[config.mk]
export PLATFORM = asap7
export DESIGN_NAME = dual_buf_ctrl
export DESIGN_NICKNAME = d
export VERILOG_FILES = /design/src/rtl/dual_buf_pkg.sv /design/src/rtl/dual_buf_strobe_gen.sv /design/src/rtl/dual_buf_ctrl.sv
export SDC_FILE = /design/constraint.sdc
export NUM_CORES = 1
export LEC_CHECK = 0
export BUFFER_PORTS_ARGS = -buffer_cell BUFx4_ASAP7_75t_R
export CORE_MARGIN = 1.2
export CORE_UTILIZATION = 35
export CORNER = WC
export CTS_CLUSTER_SIZE = 28
export DETAILED_ROUTE_END_ITERATION = 10
export PLACE_DENSITY = 0.7
export RECOVER_POWER = 50
export SYNTH_ARGS = -nofsm -noshare
export SYNTH_HDL_FRONTEND = slang
export SYNTH_HIERARCHICAL = 1
export SYNTH_MINIMUM_KEEP_SIZE = 0
export SYNTH_SLANG_ARGS = --single-unit
export TNS_END_PERCENT = 50
[constraint.sdc]
# times in ps, capacitances in fF
create_clock -name clk -period 530 [get_ports clk]
set_input_delay 53 -clock clk [delete_from_list [all_inputs] [get_ports clk]]
set_output_delay 53 -clock clk [all_outputs]
set_load 5 [all_outputs]
[src/rtl/dual_buf_pkg.sv]
// Shared types and constants for the dual-phase RF shift buffer sequencer.
package dual_buf_pkg;

  localparam int DEF_DATA_W = 64;
  localparam int PKT_CNT_W  = 16;
  localparam int DROP_CNT_W = 8;

  // Which strobe fired most recently: early (sh_en2) or late (sh_en1)
  localparam logic PHASE_EARLY = 1'b0;
  localparam logic PHASE_LATE  = 1'b1;

  typedef enum logic [1:0] {
    IDLE    = 2'd0,
    FLUSH   = 2'd1,
    SCAN    = 2'd2,
    DELIVER = 2'd3
  } state_t;

  // Saturating increment for the drop counter
  function automatic logic [DROP_CNT_W-1:0] sat_inc(input logic [DROP_CNT_W-1:0] v);
    return (&v) ? v : v + 1'b1;
  endfunction

endpackage

[src/rtl/dual_buf_strobe_gen.sv]
// Free-running bit-phase counter producing the two registered shift strobes
// half a bit apart, plus a record of which strobe fired last.
module dual_buf_strobe_gen
  import dual_buf_pkg::*;
#(
  parameter int BIT_PERIOD   = 10000,
  parameter int PHASE_OFFSET = 5000
) (
  input  logic clk,
  input  logic rst,
  input  logic run,
  input  logic restart,
  output logic sh_en1,
  output logic sh_en2,
  output logic last_phase
);

  localparam int              CNT_W    = $clog2(BIT_PERIOD);
  localparam logic [CNT_W-1:0] CNT_MAX = CNT_W'(BIT_PERIOD - 1);
  localparam logic [CNT_W-1:0] CNT_LATE = CNT_W'(PHASE_OFFSET);

  logic [CNT_W-1:0] cnt;
  logic [CNT_W-1:0] cnt_next;

  // Wrapping successor of the phase counter
  always_comb begin
    cnt_next = (cnt == CNT_MAX) ? '0 : cnt + 1'b1;
  end

  // Strobes are decoded from the next count so they line up with the count value
  always_ff @(posedge clk) begin
    if (rst) begin
      cnt        <= '0;
      sh_en1     <= 1'b0;
      sh_en2     <= 1'b0;
      last_phase <= PHASE_EARLY;
    end else if (restart) begin
      cnt        <= '0;
      sh_en2     <= 1'b1;
      sh_en1     <= 1'b0;
      last_phase <= PHASE_EARLY;
    end else if (run) begin
      cnt    <= cnt_next;
      sh_en2 <= (cnt_next == '0);
      sh_en1 <= (cnt_next == CNT_LATE);
      if (cnt_next == '0) begin
        last_phase <= PHASE_EARLY;
      end else if (cnt_next == CNT_LATE) begin
        last_phase <= PHASE_LATE;
      end
    end else begin
      cnt    <= '0;
      sh_en1 <= 1'b0;
      sh_en2 <= 1'b0;
    end
  end

endmodule

[src/rtl/dual_buf_ctrl.sv]
// Sequencer for the dual-phase RF shift buffer: flushes the buffer, runs the
// sampling strobes, captures received packets and hands them downstream.
module dual_buf_ctrl
  import dual_buf_pkg::*;
#(
  parameter int BIT_PERIOD   = 10000,
  parameter int PHASE_OFFSET = 5000,
  parameter int CLR_CYCLES   = 2,
  parameter int DATA_W       = DEF_DATA_W
) (
  input  logic                  clk,
  input  logic                  rst,
  input  logic                  en,
  output logic                  sh_en1,
  output logic                  sh_en2,
  output logic                  buf_clr,
  input  logic [DATA_W-1:0]     buf_dout,
  input  logic                  buf_pkt_rec,
  output logic [DATA_W-1:0]     pkt_data,
  output logic                  pkt_phase,
  output logic                  pkt_valid,
  input  logic                  pkt_ready,
  output logic [PKT_CNT_W-1:0]  pkt_cnt,
  output logic [DROP_CNT_W-1:0] drop_cnt
);

  localparam int               CLR_W    = (CLR_CYCLES > 1) ? $clog2(CLR_CYCLES) : 1;
  localparam logic [CLR_W-1:0] CLR_LAST = CLR_W'(CLR_CYCLES - 1);

  state_t           state;
  state_t           state_next;
  logic [CLR_W-1:0] clr_cnt;
  logic             rec_q;
  logic             rise;
  logic             handshake;
  logic             last_phase;
  logic             run;
  logic             restart;

  assign rise      = buf_pkt_rec & ~rec_q;
  assign handshake = (state == DELIVER) & pkt_ready;
  assign pkt_valid = (state == DELIVER);
  assign buf_clr   = (state == FLUSH);

  dual_buf_strobe_gen #(
    .BIT_PERIOD  (BIT_PERIOD),
    .PHASE_OFFSET(PHASE_OFFSET)
  ) u_strobe (
    .clk       (clk),
    .rst       (rst),
    .run       (run),
    .restart   (restart),
    .sh_en1    (sh_en1),
    .sh_en2    (sh_en2),
    .last_phase(last_phase)
  );

  // Next-state logic; a flush always precedes both scanning and going idle
  always_comb begin
    state_next = state;
    unique case (state)
      IDLE: begin
        if (en) state_next = FLUSH;
      end
      FLUSH: begin
        if (clr_cnt == CLR_LAST) state_next = en ? SCAN : IDLE;
      end
      SCAN: begin
        if (rise) begin
          state_next = DELIVER;
        end else if (!en) begin
          state_next = IDLE;
        end
      end
      DELIVER: begin
        if (pkt_ready) state_next = FLUSH;
      end
      default: state_next = IDLE;
    endcase
    restart = (state == FLUSH) && (state_next == SCAN);
    run     = (state_next == SCAN) || (state_next == DELIVER);
  end

  // State register, flush length counter and packet-flag edge register
  always_ff @(posedge clk) begin
    if (rst) begin
      state   <= IDLE;
      clr_cnt <= '0;
      rec_q   <= 1'b0;
    end else begin
      state   <= state_next;
      rec_q   <= buf_pkt_rec;
      clr_cnt <= ((state == FLUSH) && (state_next == FLUSH)) ? clr_cnt + 1'b1 : '0;
    end
  end

  // Packet capture plus accepted and dropped packet counters
  always_ff @(posedge clk) begin
    if (rst) begin
      pkt_data  <= '0;
      pkt_phase <= PHASE_EARLY;
      pkt_cnt   <= '0;
      drop_cnt  <= '0;
    end else begin
      if ((state == SCAN) && rise) begin
        pkt_data  <= buf_dout;
        pkt_phase <= last_phase;
      end
      if ((state == DELIVER) && rise) begin
        drop_cnt <= sat_inc(drop_cnt);
      end
      if (handshake) begin
        pkt_cnt <= pkt_cnt + 1'b1;
      end
    end
  end

endmodule

Word-level counts from Yosys, hierarchy flattened
Cells that the tools add are included.

Add/subtract/negate cells: 4. Eq/ne operators: 8. Muxes and demuxes: 12. Bitwise gates (word level): 6. Reductions and logical operators: 14.

Operators with widths (number): $add A16 B1 Y16 const B (1); $add A14 B1 Y14 const B (1); $eq A14 B13 Y1 const B (1); $eq A14 B14 Y1 const B (1); $logic_not A14 Y1 (1); $mux W14 (1); $mux W2 (6); $add A8 B1 Y8 const B (1); $eq A2 B2 Y1 const B (4); $pmux W2 S4 (1); $reduce_and A8 Y1 (1); $eq A2 B1 Y1 const B (2); $logic_and A1 B1 Y1 (4); $mux W1 (4); $not A1 Y1 (4); $reduce_and A2 Y1 (2); $reduce_or A2 Y1 (2); $reduce_or A3 Y1 (1); $and A1 B1 Y1 (2); $logic_not A2 Y1 (1); $reduce_bool A2 Y1 (1); $add A1 B1 Y1 const B (1); $logic_or A1 B1 Y1 (1).

Register bits after elaboration: 110. Output and inout port bits: 93.

Longest topological paths before layout
Gate-level depths: netlist of run 1.

Word-level depth: 8. Gate-level depth with buffers: 13.

Hierarchy
The synthesis of run 1 kept the hierarchy.

By module, submodules not included: dual_buf_ctrl (instances 1, cells each 535, area an instance 64.181 um2, sequential area each 27.119 um2); dual_buf_strobe_gen (instances 1, cells each 93, area an instance 12.568 um2, sequential area each 4.957 um2).

Worst setup path before layout of run 1
Ideal clock, no wire load.

Kind: register to register. From: register state[0]. To: register u_strobe.last_phase. Setup time: 29.8 ps. Data arrival time: 570.0 ps. Setup slack: -69.9 ps. Cell stages (with the launch flop): 14. Path buffers: 3. Clock period less this slack: 599.9 ps. Cells stage by stage: DFFHQNx1 -> INVx2 -> OR4x1 -> BUFx2 -> BUFx3 -> BUFx2 -> OAI21x1 -> OR2x2 -> INVx1 -> NOR2x1 -> OAI21x1 -> OR5x1 -> AO21x1 -> AOI211x1.

Word-level cells in the longest chain between the ends: 6.

Ends and longest elaborated chain: start: declaration (RTL line dual_buf_ctrl.sv:30) `state_t state;`; start signal: assignment (RTL line dual_buf_ctrl.sv:91) `state <= state_next;`; $mux W2 (RTL line dual_buf_ctrl.sv:71) `end else if (!en) begin`; $mux W2 (RTL line dual_buf_ctrl.sv:69) `if (rise) begin`; $pmux W2 S4 (*) (RTL line dual_buf_ctrl.sv:61) `unique case (state)`; $eq A2 B2 Y1 (RTL line dual_buf_ctrl.sv:81) `run = (state_next == SCAN) || (state_next == DELIVER);`; $logic_or A1 B1 Y1 (*) (RTL line dual_buf_ctrl.sv:81); named net run (RTL line dual_buf_ctrl.sv:37) `logic run;`; $reduce_and A2 Y1 (no source line) (*); end signal: assignment (RTL line dual_buf_strobe_gen.sv:41) `last_phase <= PHASE_EARLY;`; end signal: assignment (RTL line dual_buf_strobe_gen.sv:47) `last_phase <= PHASE_EARLY;`; end signal: assignment (RTL line dual_buf_strobe_gen.sv:49) `last_phase <= PHASE_LATE;`; end: declaration (RTL line dual_buf_strobe_gen.sv:15) `output logic last_phase`.

The timed path passes the listed nets; every way through them passes the cells marked *. A chain may end at the register's enable or synchronous reset.

Final worst setup path of run 1
From: register u_strobe.cnt[1]. To: register u_strobe.last_phase.

Word-level cells in the longest chain between the ends: 5.

Ends and longest elaborated chain: start: declaration (RTL line dual_buf_strobe_gen.sv:22) `logic [CNT_W-1:0] cnt;`; start signal: assignment (RTL line dual_buf_strobe_gen.sv:43) `cnt <= cnt_next;`; $add A14 B1 Y14 or $eq A14 B14 Y1 (tied branches) (RTL line dual_buf_strobe_gen.sv:27) `cnt_next = (cnt == CNT_MAX) ? '0 : cnt + 1'b1;`; $mux W14 (*) (RTL line dual_buf_strobe_gen.sv:27); $eq A14 B13 Y1 or $logic_not A14 Y1 (tied branches) (RTL line dual_buf_strobe_gen.sv:48, dual_buf_strobe_gen.sv:46); $reduce_bool A2 Y1 (no source line); $reduce_and A2 Y1 (no source line); end signal: assignment (RTL line dual_buf_strobe_gen.sv:36) `last_phase <= PHASE_EARLY;`; end signal: assignment (RTL line dual_buf_strobe_gen.sv:47); end signal: assignment (RTL line dual_buf_strobe_gen.sv:49).

Mark *: on every way between the ends. The rest lies on a longest branch, timed or not.

==> results of run 1 <==
[cells in the mapped netlist (all sizes together)]
| library cell | instances | area (µm²) |
|---|---|---|
| AND5 | 5 | 0.5832 |
| INV | 108 | 4.753 |
| DFFHQN | 110 | 32.08 |
| OA31 | 1 | 0.2187 |
| AO22 | 1 | 0.1312 |
| AND2 | 13 | 1.137 |
| XOR2 | 5 | 0.8019 |
| OAI21 | 14 | 1.633 |
| AO21 | 10 | 0.8748 |
| OR2 | 9 | 0.7873 |
| AOI211 | 2 | 0.3499 |
| XNOR2 | 5 | 0.8311 |
| OR4 | 9 | 0.9477 |
| AND4 | 6 | 0.6124 |
| OA21 | 7 | 0.7144 |
| AOI21 | 6 | 0.6998 |
| NOR2 | 15 | 1.312 |
| NAND2 | 68 | 5.949 |
| AOI221 | 1 | 0.2041 |
| AND3 | 18 | 1.575 |
| BUF | 106 | 7.990 |
| AO221 | 1 | 0.1458 |
| NOR3 | 6 | 0.9623 |
| OR5 | 11 | 1.298 |
| OR3 | 17 | 1.531 |
| OA211 | 74 | 8.631 |
[final cells by class]
| cell class | count | area (µm²) |
|---|---|---|
| timing repair buffer | 203 | 19.52 |
| sequential | 110 | 32.08 |
| inverter | 108 | 4.739 |
| multi-input combinational | 304 | 31.93 |
| clock inverter | 3 | 0.2187 |
| fill | 1034 | 121.3 |
| tap | 108 | 3.149 |
| clock buffer | 13 | 2.027 |
[repair_timing]
item	4_1_cts	5_1_grt
hold buffers	2	28
setup buffers	0	0
hold endpoints to repair	7	28
[flip-flops by register name (all words and copies together) (netlist names), 2 cells and up]
| register | flops |
|---|---|
| drop_cnt | 8 |
| pkt_cnt | 16 |
| pkt_data | 64 |
| state | 2 |
| u_strobe/cnt | 14 |
[how the worst max path moves through the flow]
stage,to,depth (start not counted),start,slack (ps)
6_report,u_strobe/last_phase,7,u_strobe/cnt[1],35
5_1_grt,u_strobe/last_phase,10,state[0],14
4_1_cts,u_strobe/last_phase,7,u_strobe/cnt[1],37
3_5_place_dp,u_strobe/last_phase,7,u_strobe/cnt[1],45
3_3_place_gp,u_strobe/last_phase,7,u_strobe/cnt[1],51
2_1_floorplan,u_strobe/last_phase,13,state[0],-20
[routing by layer]
layer / wire, µm / vias to the layer above / global-route usage, %
M1: - / 2204 / -
M2: 692 / 2775 / 15.84
M3: 638 / 319 / 9.831
M4: 146 / 84 / 2.332
M5: 80 / 0 / 2.632
M6: 0 / 0 / 0
M7: 0 / - / 0
[through the flow]
| stage | instance area, µm² | power [µW] | hold WS [ps] |
|---|---|---|---|
| floorplan | 77.03 | 214.9 | 63.95 |
| global placement | 89.32 | 227.7 | 82.26 |
| detailed placement | 89.32 | 227.8 | 83.08 |
| CTS | 91.71 | 346.4 | 1.967 |
| global route | 93.66 | 356.5 | -0.3538 |
| finish | 93.66 | 345.7 | 9.459 |
[where the power goes]
part / switching (µW) / leakage, µW / internal (µW)
registers: 0.830 / 0.277 / 194
clock network: 62.9 / 0.0416 / 60.9
logic: 10.2 / 1.18 / 15.7
[critical path, stage by stage, from the launching register on]
cell and delay, ps:
DFFHQNx1 106, OR5x1 90, BUFx2 61, OR3x1 61, XNOR2x1 42, AO221x1 49, AO21x1 39, AOI211x1 23
[cells by family after synthesis]
| group | Yosys count | synth area share, % |
|---|---|---|
| XOR/XNOR | 10 | 2.128 |
| AO/OA/AOI/OAI | 117 | 17.72 |
| flip-flops | 110 | 41.79 |
| buffers and inverters | 214 | 16.60 |
| AND/OR/NAND/NOR | 177 | 21.75 |
==> impl_metrics.toml, run 1 <==
[flow_run]
cap_violations = 0

[route]
first_iter_violations = 103
antenna_left = 0
vias_per_cell = 6.339
drc = 0
wl_per_cell_um = 1.835
wl_um = 1558
dr.pass1.iters = 3
num_vias = 5382

[floorplanning]
die_x_um = 17.21
start_util_pct = 35.71
ios = 162
die-area_um2 = 296.1
die_h_um = 17.21
rows = 54
core_area_um2 = 214.9

[cts]
cts-htree-levels = 3
cts_sinks = 110
root_buffer = "BUFx4"
cts_inserted_buffers = 9
clk_latency_ps = 100
path_clk_slew_ps = 47
post_cts_resized = 0
clockBufferDepth = 2
cts_tree = "built"

[final_layout]
final_cell_mix = "169 x BUFx4, 110 x DFFHQNx1, 107 x INVx1, 74 x OA211x2, 68 x NAND2x1"
final_cells = 849
final_common_cell = "BUFx4"
syn2layout_area_growth_pct = 22.04
fin_util_pct = 43.58
insertedDiodeCount = 0
fin_nets = 805
drive_above_1_share_pct = 45.34

[worst_setup_path]
r2r_start = "u_strobe/cnt[1]"
r2r_end = "u_strobe/last_phase"
ff2ff_path_depth = 7
cp.arrival_ps = 569
critPathKind = "flip-flop to flip-flop"
rrSetupSlack_ps = 35
required_ps = 604
cp-end-kind = "flip-flop"
start_kind = "flip-flop"
path_max_fanout = 10

[yosys]
synth_cell_type_count = 34
synth_area_per_cell_um2 = 0.1222
syn_nets = 697
yosys_warnings = 33
ys_seq_area_share_pct = 41.79
synth-seq-cells = 110
netlist_area_um2 = 76.75
syn_inst = 628

[placement]
portBuffers = 161
gp_congestion = 0.5526
dp_hpwl_um = 1148
place_inst = 803
pre_cts_ws_ps = 44.51

[timing]
fin_crit_sh_pct = 93.33
hold_viol = 0
fmax_ghz = 2.022
rsz0062_at_grt = "no"
max_slew_margin_pct = 9.212
worstMarginPinSlew_ps = 290.5
final.min_clock_period_ps = 494.7
fin_tns_setup_ps = 0
finalWorstSetupSlack_ps = 35.33
drv_slew = 0
skew_ps = 7.960
setup_viol = 0

[power_and_ir_drop]
leakagePower_uw = 1.496
peakVddDrop_mv = 1.077
p_per_area_nw_per_um2 = 3691

[global_route]
grt_pass1_vias = 4765
grt_overflow_total = 0
grt.total_usage_pct = 6.172
grt_max_degree = 73
grt_pass1_wl_um = 2397

[worst_hold_path]
holdPathEnd = "pkt_data[24]"
worstHoldPathCells = 2
worst_hold_startpoint = "buf_dout[24]"
hp-class = "input pin to flip-flop"

[run_status]
status = "completed"
Power figures use the tool's default switching activity.
==> run 2, diff against run 1 <==
--- a/config.mk
+++ b/config.mk
@@ -11,11 +11,10 @@
 export CORNER = WC
 export CTS_CLUSTER_SIZE = 28
 export DETAILED_ROUTE_END_ITERATION = 10
-export PLACE_DENSITY = 0.7
+export PLACE_DENSITY = 0.71
 export RECOVER_POWER = 50
+export SKIP_LAST_GASP = 1
 export SYNTH_ARGS = -nofsm -noshare
 export SYNTH_HDL_FRONTEND = slang
-export SYNTH_HIERARCHICAL = 1
-export SYNTH_MINIMUM_KEEP_SIZE = 0
 export SYNTH_SLANG_ARGS = --single-unit
 export TNS_END_PERCENT = 50
==> run 2 against run 1 <==
The flow now finishes with violations (slew limit). First-iteration DRC count increased by 21%. Sequential share of layout area increased by 0.65 points. Critical endpoint is now u_strobe.last_phase. Non-clock buffer count up 21.
==> impl_metrics.toml, run 2 <==
[run_status]
status = "complete, but fails checks"
violations = "slew limit"

[final_layout]
syn2layout_area_growth_pct = 27.09
regMostFlops = "pkt_data"
largest_reg_flops = 64
final_common_cell = "BUFx4"
regArea_um2 = 32.08
final_cells = 847
fin_area_um2 = 91.93
final_cell_mix = "169 x BUFx4, 110 x DFFHQNx1, 106 x INVx1, 91 x NAND2x1, 67 x OA211x2"
top_regs = "pkt_data (64), pkt_cnt (16), u_strobe.cnt (14)"
multiInputGateArea_um2 = 28.91
num-fill-cells = 1009
drive_above_1_share_pct = 45.76
insertedDiodeCount = 0
fin_nets = 807

[floorplanning]
core_area_um2 = 200.9
die_x_um = 16.78
start_util_pct = 36.00
rows = 52
die-area_um2 = 281.4
ios = 162
die_h_um = 16.78

[worst_setup_path]
crit_path_cell_trace = "OR4x1 > OR3x1 > OR3x1 > OA211x2 > OR4x1 > AOI221x1"
start_kind = "flip-flop"
cp-end-kind = "flip-flop"
critPathKind = "flip-flop to flip-flop"
slowest_delay_ps = 119
worst-path-buf-inv = 0
required_ps = 612
crit_family = "simple AND/OR/NAND/NOR gates"
path_max_fanout = 7
cp.arrival_ps = 567
cpMaxStageDelayCell = "DFFHQNx1"

[cts]
root_buffer = "BUFx4"
cts_tree = "built"
clockBufferDepth = 2
path_clk_slew_ps = 48
post_cts_resized = 0
cts_sinks = 110
clk_latency_ps = 100
cts_setup_buffers = 0
cts_hold_buffers = 3
cts_inserted_buffers = 9
cts-htree-levels = 3

[global_route]
grt_overflow_total = 0
grt.total_usage_pct = 6.055
grt_pass1_wl_um = 2217
grt_max_degree = 57
grt_pass1_vias = 4517

[placement]
portBuffers = 161
placed_area_um2 = 86.18
gp_congestion = 0.5431
dp_hpwl_um = 1067
place_inst = 780

[timing]
fin_tns_setup_ps = 0
fin_crit_sh_pct = 91.50
max_slew_margin_pct = -10.17
fmax_ghz = 2.062
setup_viol = 0
drv_slew = 36
final.min_clock_period_ps = 485.0
skew_ps = 8.499
rsz0062_at_grt = "no"
worstMarginPinSlew_ps = 352.6
hold_viol = 0

[flow_run]
cap_violations = 0

[yosys]
syn_nets = 663
synth_area_leaders = "DFFHQNx1 44%, NAND2x1 11%, OA211x2 11%"
synth_common_cells = "110 x DFFHQNx1, 106 x INVx1, 91 x NAND2x1"
ys_seq_area_share_pct = 44.35
synth_top_area_share_pct = 44.35
yosysMostFrequentCell = "DFFHQNx1"
synth_cell_type_count = 29
synth_largest_area_cell = "DFFHQNx1"
synth_area_per_cell_um2 = 0.1218
synth_ff_type = "DFFHQNx1"
synth-seq-cells = 110
netlist_area_um2 = 72.33
yosys_warnings = 1
async_reset_ff_share_pct = 0
syn_inst = 594

[route]
drc = 0
num_vias = 5103
first_iter_violations = 125
wl_per_cell_um = 1.710
wl_um = 1448
antenna_left = 0
vias_per_cell = 6.025
dr.pass1.iters = 2

[power_and_ir_drop]
switchingPower_uw = 79.75
seq_power_share_pct = 59.8
comb_power_share_pct = 8.9
p_per_area_nw_per_um2 = 3544
p_sw_share_pct = 24.48
peakVddDrop_mv = 1.266
p_int_uw = 244.5
leakagePower_uw = 1.477
p_clk_share_pct = 31.3

[worst_hold_path]
hp-class = "input pin to flip-flop"
-- run 2: changes by cell type after synthesis, moves of 6 or more --
| cell | delta |
|---|---|
| BUFx2 | -8 |
| AO21x1 | -6 |
| AND3x1 | +16 |
| NAND2x1 | +23 |
| OA211x2 | -7 |
| OR5x1 | -9 |
| OA21x2 | -6 |
| OR4x1 | +6 |
| OAI21x1 | -9 |
| NOR2x1 | -9 |
-- run 2: cells by family after synthesis --
| logic type | count (synthesis) | share of synthesized area (%) |
|---|---|---|
| AO/OA/AOI/OAI | 85 | 13.97 |
| XOR/XNOR | 10 | 2.237 |
| buffers and inverters | 197 | 15.68 |
| flip-flops | 110 | 44.35 |
| AND/OR/NAND/NOR | 192 | 23.77 |
-- run 2: worst reg2reg max path: cells and delay by family (launching register included) --
family | cells | stage delay [ps]
AND/OR/NAND/NOR | 4 | 261
flip-flops | 1 | 119
AO/OA/AOI/OAI | 2 | 88
-- run 2: final timing paths --
check	start	endpoint	slack, ps	cells past startpoint
worst max-delay path	u_strobe.cnt[8]	u_strobe.last_phase	45	6
worst min-delay path	buf_dout[11]	pkt_data[11]	9	2
worst max register to register	u_strobe.cnt[8]	u_strobe.last_phase	45	6
worst min register to register	u_strobe.last_phase	u_strobe.last_phase	85	1
-- run 2: power by group through the flow --
stage	sequential [µW]	combinational [µW]	clock [µW]
2_1_floorplan	204	11.0	0
3_3_place_gp	204	24.0	0
3_5_place_dp	204	24.0	0
4_1_cts	195	24.4	105
5_1_grt	195	30.4	110
6_report	195	29.0	102
-- run 2: layout make-up --
| class | instances | area share [%] |
|---|---|---|
| clock buffers | 10 | 1.126 |
| repair buffers | 224 | 23.05 |
| multi-input cells | 287 | 31.45 |
| well taps | 104 | 3.299 |
| clock inverters | 6 | 1.142 |
| inverters | 106 | 5.044 |
| flip-flops and latches | 110 | 34.89 |
-- run 2: metal layers --
layer / routed length [µm] / vias to the layer above / global-route usage, %
M1: - / 2131 / -
M2: 609 / 2586 / 14.24
M3: 615 / 290 / 10.35
M4: 134 / 96 / 2.703
M5: 88 / 0 / 2.702
M6: 0 / 0 / 0
M7: 0 / - / 0
-- run 2: stage by stage --
stage               util (%)  hold slack, ps  worst slack, ps  total power (µW)
CTS                    44.04          0.7351            45.51             324.6
global route           45.75         0.05201            30.90             335.8
finish                 45.75           8.932            45.04             325.8
floorplan                  -           63.95            38.27             214.7
detailed placement     42.90           85.84            50.27             227.6
global placement       42.90           84.57            54.19             227.5
==> run 3, diff against run 2 <==
--- a/config.mk
+++ b/config.mk
@@ -6,7 +6,6 @@
 export NUM_CORES = 1
 export LEC_CHECK = 0
 export BUFFER_PORTS_ARGS = -buffer_cell BUFx4_ASAP7_75t_R
-export CORE_MARGIN = 1.2
 export CORE_UTILIZATION = 35
 export CORNER = WC
 export CTS_CLUSTER_SIZE = 28
==> run 3 against run 2 <==
The run still ends with slew limit unresolved. Sequential share of layout area up 0.56 points. Die area is 4.7% lower. Highest routed layer unchanged. Critical path type unchanged. Power up 8.7%. Setup slack lost 11 ps. Routed wire length decreased by 4.1%. Clock skew increased by 0.11 ps. Via count shrank 3.1%. Sequential power barely moved. Cell count is 3.4% lower. Final area down 1.6%.
==> impl_metrics.toml, run 3 (synthesis results as in run 2) <==
[power_and_ir_drop]
leakagePower_uw = 1.472
p_per_area_nw_per_um2 = 3913
peakVddDrop_mv = 1.215

[cts]
root_buffer = "BUFx4"
cts_tree = "built"
cts-htree-levels = 3
cts_sinks = 110
path_clk_slew_ps = 48
clockBufferDepth = 2
post_cts_resized = 0
cts_inserted_buffers = 9
clk_latency_ps = 99

[worst_setup_path]
crit_path_end = "u_strobe.last_phase"
ff2ff_path_depth = 6
cp-end-kind = "flip-flop"
path_max_fanout = 7
required_ps = 603
rrSetupSlack_ps = 34
start_kind = "flip-flop"
startpoint = "u_strobe.cnt[2]"
cp.arrival_ps = 569
r2r_end = "u_strobe.last_phase"
r2r_start = "u_strobe.cnt[2]"
critPathKind = "flip-flop to flip-flop"

[placement]
placed_area_um2 = 86.40
pre_cts_ws_ps = 41.38
portBuffers = 161
dp_hpwl_um = 1032
gp_congestion = 0.5339

[run_status]
status = "complete, but fails checks"
violations = "slew limit"

[global_route]
grt_pass1_wl_um = 2127
grt_max_degree = 47
grt_overflow_total = 0
grt.total_usage_pct = 6.123
grt_pass1_vias = 4513

[final_layout]
insertedDiodeCount = 0
num-fill-cells = 1005
top_regs = "pkt_data (64), pkt_cnt (16), u_strobe.cnt (14)"
largest_reg_flops = 64
regArea_um2 = 32.08
final_common_cell = "BUFx4"
syn2layout_area_growth_pct = 25.08
multiInputGateArea_um2 = 28.91
final_cell_mix = "169 x BUFx4, 110 x DFFHQNx1, 106 x INVx1, 91 x NAND2x1, 67 x OA211x2"
fin_nets = 779
drive_above_1_share_pct = 43.56
fin_area_um2 = 90.47
regMostFlops = "pkt_data"

[timing]
finalWorstSetupSlack_ps = 34.29
drv_slew = 47
fmax_ghz = 2.017
skew_ps = 8.607
hold_viol = 0
max_slew_margin_pct = -23.79
fin_tns_setup_ps = 0
final.min_clock_period_ps = 495.7
setup_viol = 0
worstMarginPinSlew_ps = 396.1
fin_crit_sh_pct = 93.53
rsz0062_at_grt = "no"

[route]
wl_per_cell_um = 1.697
antenna_left = 0
drc = 0
dr.pass1.iters = 3
num_vias = 4945
first_iter_violations = 101
vias_per_cell = 6.045
wl_um = 1388

[floorplanning]
ios = 162
die_h_um = 16.38
start_util_pct = 36.00
die_x_um = 16.38
die-area_um2 = 268.1
rows = 52
core_area_um2 = 200.9

[worst_hold_path]
hp-class = "input pin to flip-flop"
worst_hold_startpoint = "buf_dout[24]"
worstHoldPathCells = 2

[flow_run]
cap_violations = 0
run 3: changes by cell type in the layout (fill, tap and decap cells not counted), sizes merged:
cell     delta
BUF        -24
INV         -4
CKINVDC     -1
run 3: power breakdown:
group          leakage, µW  internal, µW  switching (µW)
sequential           0.276           194           0.862
clock               0.0469          69.8            63.3
combinational         1.15          15.3            9.51
total                 1.47           279            73.6
run 3: area by class of cell:
type	count	area share [%]
Sequential cell	110	35.46
Multi-Input combinational cell	287	31.96
Clock buffer	14	2.562
Clock inverter	1	0.3546
Timing Repair Buffer	196	21.19
Inverter	106	5.125
Tap cell	104	3.352
run 3: repair_timing:
item,4_1_cts,5_1_grt
hold buffers,2,19
endpoints found under the hold margin,6,19
setup buffers,0,0
run 3: worst min path at each step:
stage / slack, ps / to
final: 9 / pkt_data[24]
after global routing: 0.2 / pkt_data[60]
after CTS: 3 / pkt_data[53]
after detailed placement: 85 / u_strobe.last_phase
after global placement: 85 / drop_cnt[7]
after floorplan: 64 / rec_q
run 3: metrics by stage:
step	std cells	total power, µW	util [%]	hold slack, ps
detailed placement	782	227.7	43.00	85.29
floorplan	594	214.7	-	63.95
global route	818	363.6	45.03	0.2491
CTS	799	354.7	44.39	3.452
finish	818	354.0	45.03	9.072
global placement	782	227.7	43.00	84.96
run 3: worst max-delay path, cell delays in order, from the launching register on:
cell	delay [ps]
DFFHQNx1	100
OR4x2	94
OR3x1	61
OR3x1	58
OA211x2	63
OR4x1	67
AOI221x1	25
run 3: metal layers:
| layer | global-route usage [%] | up-vias | routed length (µm) |
|---|---|---|---|
| M7 | 0 | - | 0 |
| M6 | 0 | 0 | 0 |
| M5 | 3.064 | 0 | 95 |
| M4 | 2.421 | 90 | 137 |
| M3 | 9.897 | 268 | 557 |
| M2 | 15.11 | 2513 | 597 |
| M1 | - | 2074 | - |
